==> src/rtl/mdu_pkg.sv <==
// Shared definitions for the execute stage: ALU/MDU op codes, op type, MDU state
// enum and width constants. Imported by the controller and by the MDU itself.
package mdu_pkg;

    localparam int XLEN      = 32;
    localparam int DIV_ITERS = 32;

    typedef logic [4:0] alu_op_t;

    localparam alu_op_t OP_ADD    = 5'b00000;
    localparam alu_op_t OP_SUB    = 5'b00001;
    localparam alu_op_t OP_SLL    = 5'b00010;
    localparam alu_op_t OP_SLT    = 5'b00011;
    localparam alu_op_t OP_SLTU   = 5'b00100;
    localparam alu_op_t OP_XOR    = 5'b00101;
    localparam alu_op_t OP_SRL    = 5'b00110;
    localparam alu_op_t OP_SRA    = 5'b00111;
    localparam alu_op_t OP_OR     = 5'b01000;
    localparam alu_op_t OP_AND    = 5'b01001;
    localparam alu_op_t OP_LUI    = 5'b01010;
    localparam alu_op_t OP_MUL    = 5'b01011;
    localparam alu_op_t OP_MULH   = 5'b01100;
    localparam alu_op_t OP_MULHSU = 5'b01101;
    localparam alu_op_t OP_MULHU  = 5'b01110;
    localparam alu_op_t OP_DIV    = 5'b01111;
    localparam alu_op_t OP_DIVU   = 5'b10000;
    localparam alu_op_t OP_REM    = 5'b10001;
    localparam alu_op_t OP_REMU   = 5'b10010;

    typedef enum logic [1:0] {
        S_IDLE,
        S_ONE,
        S_DIV,
        S_FIN
    } mdu_state_t;

endpackage

==> src/rtl/mdu_div_core.sv <==
// Iterative restoring divider on unsigned magnitudes, one quotient bit per cycle.
// quo/rem are the values after the current iteration, so they are final while last is high.
module mdu_div_core
    import mdu_pkg::*;
(
    input  logic            clk,
    input  logic            rst,
    input  logic            load,
    input  logic            flush,
    input  logic [XLEN-1:0] dividend,
    input  logic [XLEN-1:0] divisor,
    output logic            last,
    output logic [XLEN-1:0] quo,
    output logic [XLEN-1:0] rem
);

    localparam logic [4:0] LAST_CNT = 5'(DIV_ITERS - 1);

    logic            active;
    logic [4:0]      cnt;
    logic [XLEN-1:0] rem_q;
    logic [XLEN-1:0] quo_q;
    logic [XLEN-1:0] dvs_q;
    logic [XLEN:0]   shifted;
    logic [XLEN:0]   diff;

    // Quotient register doubles as the dividend shifter: its MSB feeds the remainder.
    always_comb begin
        shifted = {rem_q, quo_q[XLEN-1]};
        diff    = shifted - {1'b0, dvs_q};
        quo     = {quo_q[XLEN-2:0], ~diff[XLEN]};
        rem     = diff[XLEN] ? shifted[XLEN-1:0] : diff[XLEN-1:0];
        last    = active && (cnt == LAST_CNT);
    end

    always_ff @(posedge clk) begin
        if (rst) begin
            active <= 1'b0;
            cnt    <= '0;
        end else if (flush) begin
            active <= 1'b0;
            cnt    <= '0;
        end else if (load) begin
            active <= 1'b1;
            cnt    <= '0;
        end else if (active) begin
            cnt <= cnt + 5'd1;
            if (last)
                active <= 1'b0;
        end
    end

    always_ff @(posedge clk) begin
        if (load) begin
            rem_q <= '0;
            quo_q <= dividend;
            dvs_q <= divisor;
        end else if (active) begin
            rem_q <= rem;
            quo_q <= quo;
        end
    end

endmodule

==> src/rtl/mdu.sv <==
// RV32M multiply/divide unit: two-cycle multiplies and divide special cases,
// 32-iteration restoring divides, with flush and back-to-back issue from FIN.
module mdu
    import mdu_pkg::*;
(
    input  logic            clk,
    input  logic            rst,
    input  logic            start_i,
    input  logic [4:0]      alu_op_i,
    input  logic [XLEN-1:0] rs1_i,
    input  logic [XLEN-1:0] rs2_i,
    input  logic            flush_i,
    output logic            busy_o,
    output logic            done_o,
    output logic [XLEN-1:0] result_o
);

    function automatic logic [XLEN-1:0] cond_neg(input logic [XLEN-1:0] v, input logic neg);
        return neg ? (~v + 1'b1) : v;
    endfunction

    mdu_state_t state;
    alu_op_t    op;
    logic       is_mul, is_div, sgn_div, want_rem, div_zero, div_ovf, special;
    logic       can_accept, accept, core_load, core_last;
    logic [XLEN-1:0] special_res, a_mag, b_mag, quo_raw, rem_raw;

    alu_op_t         op_q;
    logic [XLEN-1:0] a_q, b_q, spec_q;
    logic            neg_quo_q, neg_rem_q, rem_sel_q;

    logic                   a_sx, b_sx;
    logic signed [63:0]     a_ext, b_ext, prod;
    logic [XLEN-1:0]        mul_res, one_res, div_res;

    // Decode and special-case detection on the live operands at acceptance.
    always_comb begin
        op          = alu_op_i;
        is_mul      = (op == OP_MUL) || (op == OP_MULH) || (op == OP_MULHSU) || (op == OP_MULHU);
        is_div      = (op == OP_DIV) || (op == OP_DIVU) || (op == OP_REM) || (op == OP_REMU);
        sgn_div     = (op == OP_DIV) || (op == OP_REM);
        want_rem    = (op == OP_REM) || (op == OP_REMU);
        div_zero    = (rs2_i == '0);
        div_ovf     = sgn_div && (rs1_i == 32'h8000_0000) && (rs2_i == 32'hFFFF_FFFF);
        special     = is_div && (div_zero || div_ovf);
        special_res = div_zero ? (want_rem ? rs1_i : 32'hFFFF_FFFF)
                               : (want_rem ? 32'h0 : 32'h8000_0000);
        a_mag       = cond_neg(rs1_i, sgn_div && rs1_i[XLEN-1]);
        b_mag       = cond_neg(rs2_i, sgn_div && rs2_i[XLEN-1]);
        can_accept  = (state == S_IDLE) || (state == S_FIN);
        accept      = start_i && (is_mul || is_div) && can_accept && !flush_i;
        core_load   = accept && is_div && !special;
    end

    always_ff @(posedge clk) begin
        if (accept) begin
            op_q      <= op;
            a_q       <= rs1_i;
            b_q       <= rs2_i;
            spec_q    <= special_res;
            neg_quo_q <= sgn_div && (rs1_i[XLEN-1] ^ rs2_i[XLEN-1]);
            neg_rem_q <= sgn_div && rs1_i[XLEN-1];
            rem_sel_q <= want_rem;
        end
    end

    // 33-bit operands (sign- or zero-extended) multiplied at 64-bit result width.
    always_comb begin
        a_sx    = ((op_q == OP_MULH) || (op_q == OP_MULHSU)) && a_q[XLEN-1];
        b_sx    = (op_q == OP_MULH) && b_q[XLEN-1];
        a_ext   = {{32{a_sx}}, a_q};
        b_ext   = {{32{b_sx}}, b_q};
        prod    = a_ext * b_ext;
        mul_res = (op_q == OP_MUL) ? prod[31:0] : prod[63:32];
        one_res = ((op_q == OP_DIV) || (op_q == OP_DIVU) || (op_q == OP_REM) || (op_q == OP_REMU))
                  ? spec_q : mul_res;
        div_res = rem_sel_q ? cond_neg(rem_raw, neg_rem_q) : cond_neg(quo_raw, neg_quo_q);
    end

    mdu_div_core u_div_core (
        .clk      (clk),
        .rst      (rst),
        .load     (core_load),
        .flush    (flush_i),
        .dividend (a_mag),
        .divisor  (b_mag),
        .last     (core_last),
        .quo      (quo_raw),
        .rem      (rem_raw)
    );

    always_ff @(posedge clk) begin
        if (rst) begin
            state    <= S_IDLE;
            busy_o   <= 1'b0;
            done_o   <= 1'b0;
            result_o <= '0;
        end else begin
            busy_o <= 1'b0;
            done_o <= 1'b0;
            if (flush_i) begin
                state <= S_IDLE;
            end else begin
                case (state)
                    S_IDLE, S_FIN: begin
                        if (accept) begin
                            state  <= (is_div && !special) ? S_DIV : S_ONE;
                            busy_o <= 1'b1;
                        end else begin
                            state <= S_IDLE;
                        end
                    end
                    S_ONE: begin
                        state    <= S_FIN;
                        done_o   <= 1'b1;
                        result_o <= one_res;
                    end
                    S_DIV: begin
                        if (core_last) begin
                            state    <= S_FIN;
                            done_o   <= 1'b1;
                            result_o <= div_res;
                        end else begin
                            busy_o <= 1'b1;
                        end
                    end
                    default: state <= S_IDLE;
                endcase
            end
        end
    end

endmodule

==> config.mk <==
export PLATFORM = asap7
export DESIGN_NAME = mdu
export DESIGN_NICKNAME = d
export VERILOG_FILES = /design/src/rtl/mdu_pkg.sv /design/src/rtl/mdu_div_core.sv /design/src/rtl/mdu.sv
export SDC_FILE = /design/constraint.sdc
export NUM_CORES = 2
export LEC_CHECK = 0
export BUFFER_PORTS_ARGS = -buffer_cell BUFx4_ASAP7_75t_R
export CAP_MARGIN = 0
export CORE_MARGIN = 1
export CORE_UTILIZATION = 25
export CORNER = BC
export CTS_CLUSTER_DIAMETER = 15
export DETAILED_ROUTE_END_ITERATION = 10
export HOLD_SLACK_MARGIN = 8.0
export PLACE_DENSITY = 0.44
export REMOVE_ABC_BUFFERS = 1
export SLEW_MARGIN = 20
export SYNTH_ARGS = -nofsm -noshare
export SYNTH_HDL_FRONTEND = slang
export SYNTH_HIERARCHICAL = 1
export SYNTH_MINIMUM_KEEP_SIZE = 0
export SYNTH_SLANG_ARGS = --single-unit
==> constraint.sdc <==
# times in ps, capacitances in fF
create_clock -name clk -period 2710 [get_ports clk]
set_clock_uncertainty 20 [all_clocks]
set_input_delay 0 -clock clk [delete_from_list [all_inputs] [get_ports clk]]
set_output_delay 0 -clock clk [all_outputs]
set_load 1 [all_outputs]
==> flow_summary.ini <==
[outcome]
status = finished, final reports clean

[finish]
final_cell_mix = 2,092 x INVx1, 1,171 x NOR2x1, 1,058 x FAx1
final.fill_count = 15000
antenna_cells = 0
multi_input_area_sq_um = 597
syn_to_final_growth_pct = 6.47
fin_util_pct = 26.7
drive_gt1_share_pct = 26.7
layout.cells.most_common = INVx1
stdcell_area_sq_um = 843
fin_nets = 8809
final-seq-area_sq_um = 70.6

[worst_setup_path]
critPathMaxStageDelay_ps = 102
crit_fanout = 36
cp.arrival_ps = 1103
cp_num_cells = 31
cp_common_cell = INVx1
required_ps = 2746
regToRegSetupSlack_ps = 1644
cpMaxStageDelayCell = FAx1
r2r_cells = 31
crit_start = a_q[31]
path_buf_inv = 9
crit_type = reg -> reg
crit_family = adder cells
r2r_start = a_q[31]
endpoint = result_o[28]
reg2reg_to = result_o[28]
critPathLaunchType = flip-flop
cp-end-kind = flip-flop

[clocking]
tritoncts.num_buffers = 18
cts_root_buffer = BUFx16f
clk_pin_slew_ps = 14
tritoncts = done
cts_max_path_buffers = 3
htreeDepth = 1
cts.sink_count = 242
clock_latency_ps = 65

[route]
routed_via_density = 7.02
firstDrtPassIters = 6
wl_per_cell_um = 2.80
drt_iter0_markers = 1078
ant_nets = 0
drt_wl_total_um = 23300
drc = 0
vias = 58400

[floorplanning]
die-area_sq_um = 3400
core-area_sq_um = 3160
fp.dieW_um = 58.3
start_util_pct = 25.1
die_height_um = 58.3
ios = 107
rows = 208

[global_route]
m3_usage_pct = 18.0
grtUsagem2_pct = 19.7
grt_pass1_wl_um = 34700
top_usage_layer = M2
overflow = 0
grt_pass1_vias = 56400
grt_max_degree = 106
m4_usage_pct = 1.28
track_usage_pct = 8.22

[run]
maxCapViolations = 0

[logic_synthesis]
netlist_instances = 7418
ys_dominant_reg_cell = DFFHQNx1
synthesis.area_sq_um = 792
yosysSeqAreaShare_pct = 8.91
postSynthAreaPerCell_sq_um = 0.107
yosysUniqueCellTypes = 50
synth_warnings = 33
postSynth.asyncResetShare_pct = 0
synth-seq-cells = 242

[timing]
worst_pin_slew_ps = 266
period_needed_ps = 1066
rsz0062_at_grt = no
setup_tns_ps = 0
slew_headroom_pct = 17.0
fin_ws_ps = 1644
setup_viol = 0
finalHoldViolCount = 0
slew_viol_final = 0
fmax_ghz = 0.938
fin_crit_sh_pct = 39.3

[hold_path]
min-delay-path-class = in -> reg

[placed_design]
place_area_sq_um = 796
dpl_worst_slack_ps = 1665
globalplace.congestion = 0.581
hpwlAfterDp_um = 18100
io_buffers = 106
metal layers:
layer / wire length, um / share of wire, %
M4: 1670 / 7.2
M6: 0 / 0
M5: 233 / 1.0
M2: 9220 / 40
M7: 0 / 0
M3: 12100 / 52
synth_stat cells, types with 19 or more instances:
cell / number / share of area, %
AO221x2: 21 / 0.43
OA211x2: 127 / 1.9
AOI21x1: 50 / 0.74
AND3x1: 135 / 1.5
AO21x1: 306 / 3.4
MAJx2: 97 / 1.6
OR5x1: 21 / 0.31
BUFx2: 430 / 4.0
DFFHQNx1: 242 / 8.9
AND4x1: 19 / 0.24
AO22x1: 24 / 0.40
OR3x1: 144 / 1.6
AND2x2: 215 / 2.4
NOR2x1: 1171 / 13
NAND2x1: 176 / 1.9
INVx1: 2093 / 12
AND5x1: 33 / 0.49
OA21x2: 158 / 2.0
OR4x1: 23 / 0.30
OR2x2: 144 / 1.6
OAI21x1: 44 / 0.65
FAx1: 1058 / 27
AO221x1: 36 / 0.66
XNOR2x2: 318 / 6.4
XOR2x2: 224 / 4.5
logic make-up (layout without fill, tap and decap cells):
group / count (synthesis) / after routing / synth area share [%]
buf+inv: 2536 / 2808 / 15.8
simple gates: 2100 / 2100 / 23.7
fa+ha+maj: 1155 / 1155 / 28.9
compound gates: 834 / 834 / 11.6
xor+xnor: 551 / 551 / 11.2
flops: 242 / 242 / 8.91
state kept, by name, indices dropped and copies added (netlist names), 2 cells and up:
signal            cells
op_q                  5
state                 2
u_div_core/cnt        5
b_q                  32
spec_q               32
result_o             32
u_div_core/quo_q     32
u_div_core/dvs_q     32
u_div_core/rem_q     32
a_q                  32
how the worst min path moves through the flow:
stage	startpoint	endpoint	slack, ps	depth (start not counted)
2_1_floorplan	rst	result_o[13]	-25	1
5_1_grt	rs2_i[24]	b_q[24]	13	7
3_5_place_dp	alu_op_i[3]	op_q[4]	4	2
3_3_place_gp	alu_op_i[3]	op_q[4]	4	2
4_1_cts	rs2_i[27]	b_q[27]	8	8
6_report	rs2_i[24]	b_q[24]	15	7
worst min-delay path, stage by stage:
cell and delay [ps]:
BUFx2 10, BUFx2 12, BUFx2 12, BUFx4 18, BUFx2 21, AO21x1 19, BUFx2 13
layout make-up:
class,count,share of cell area [%]
Multi-Input combinational cell,4640,70.7
Clock inverter,6,0.131
Tap cell,626,2.16
Inverter,2095,10.9
Timing Repair Buffer,681,6.64
Sequential cell,242,8.37
Clock buffer,26,1.08
per-stage QoR:
| step | instances | hold slack [ps] |
|---|---|---|
| CTS | 8312 | 8.07 |
| global route | 8316 | 12.6 |
| floorplan | 6977 | -24.7 |
| finish | 8316 | 14.5 |
| detailed placement | 7792 | 4.23 |
| global placement | 7791 | 3.72 |
repair_timing:
item,4_1_cts,5_1_grt
hold endpoints to repair,202,0
setup buffers,0,0
hold buffers,488,0
gates resized for setup,0,0
Power is left out: the tool's default activity adds up to more than one toggle a clock period on the data nets, which glitch-free logic cannot reach.
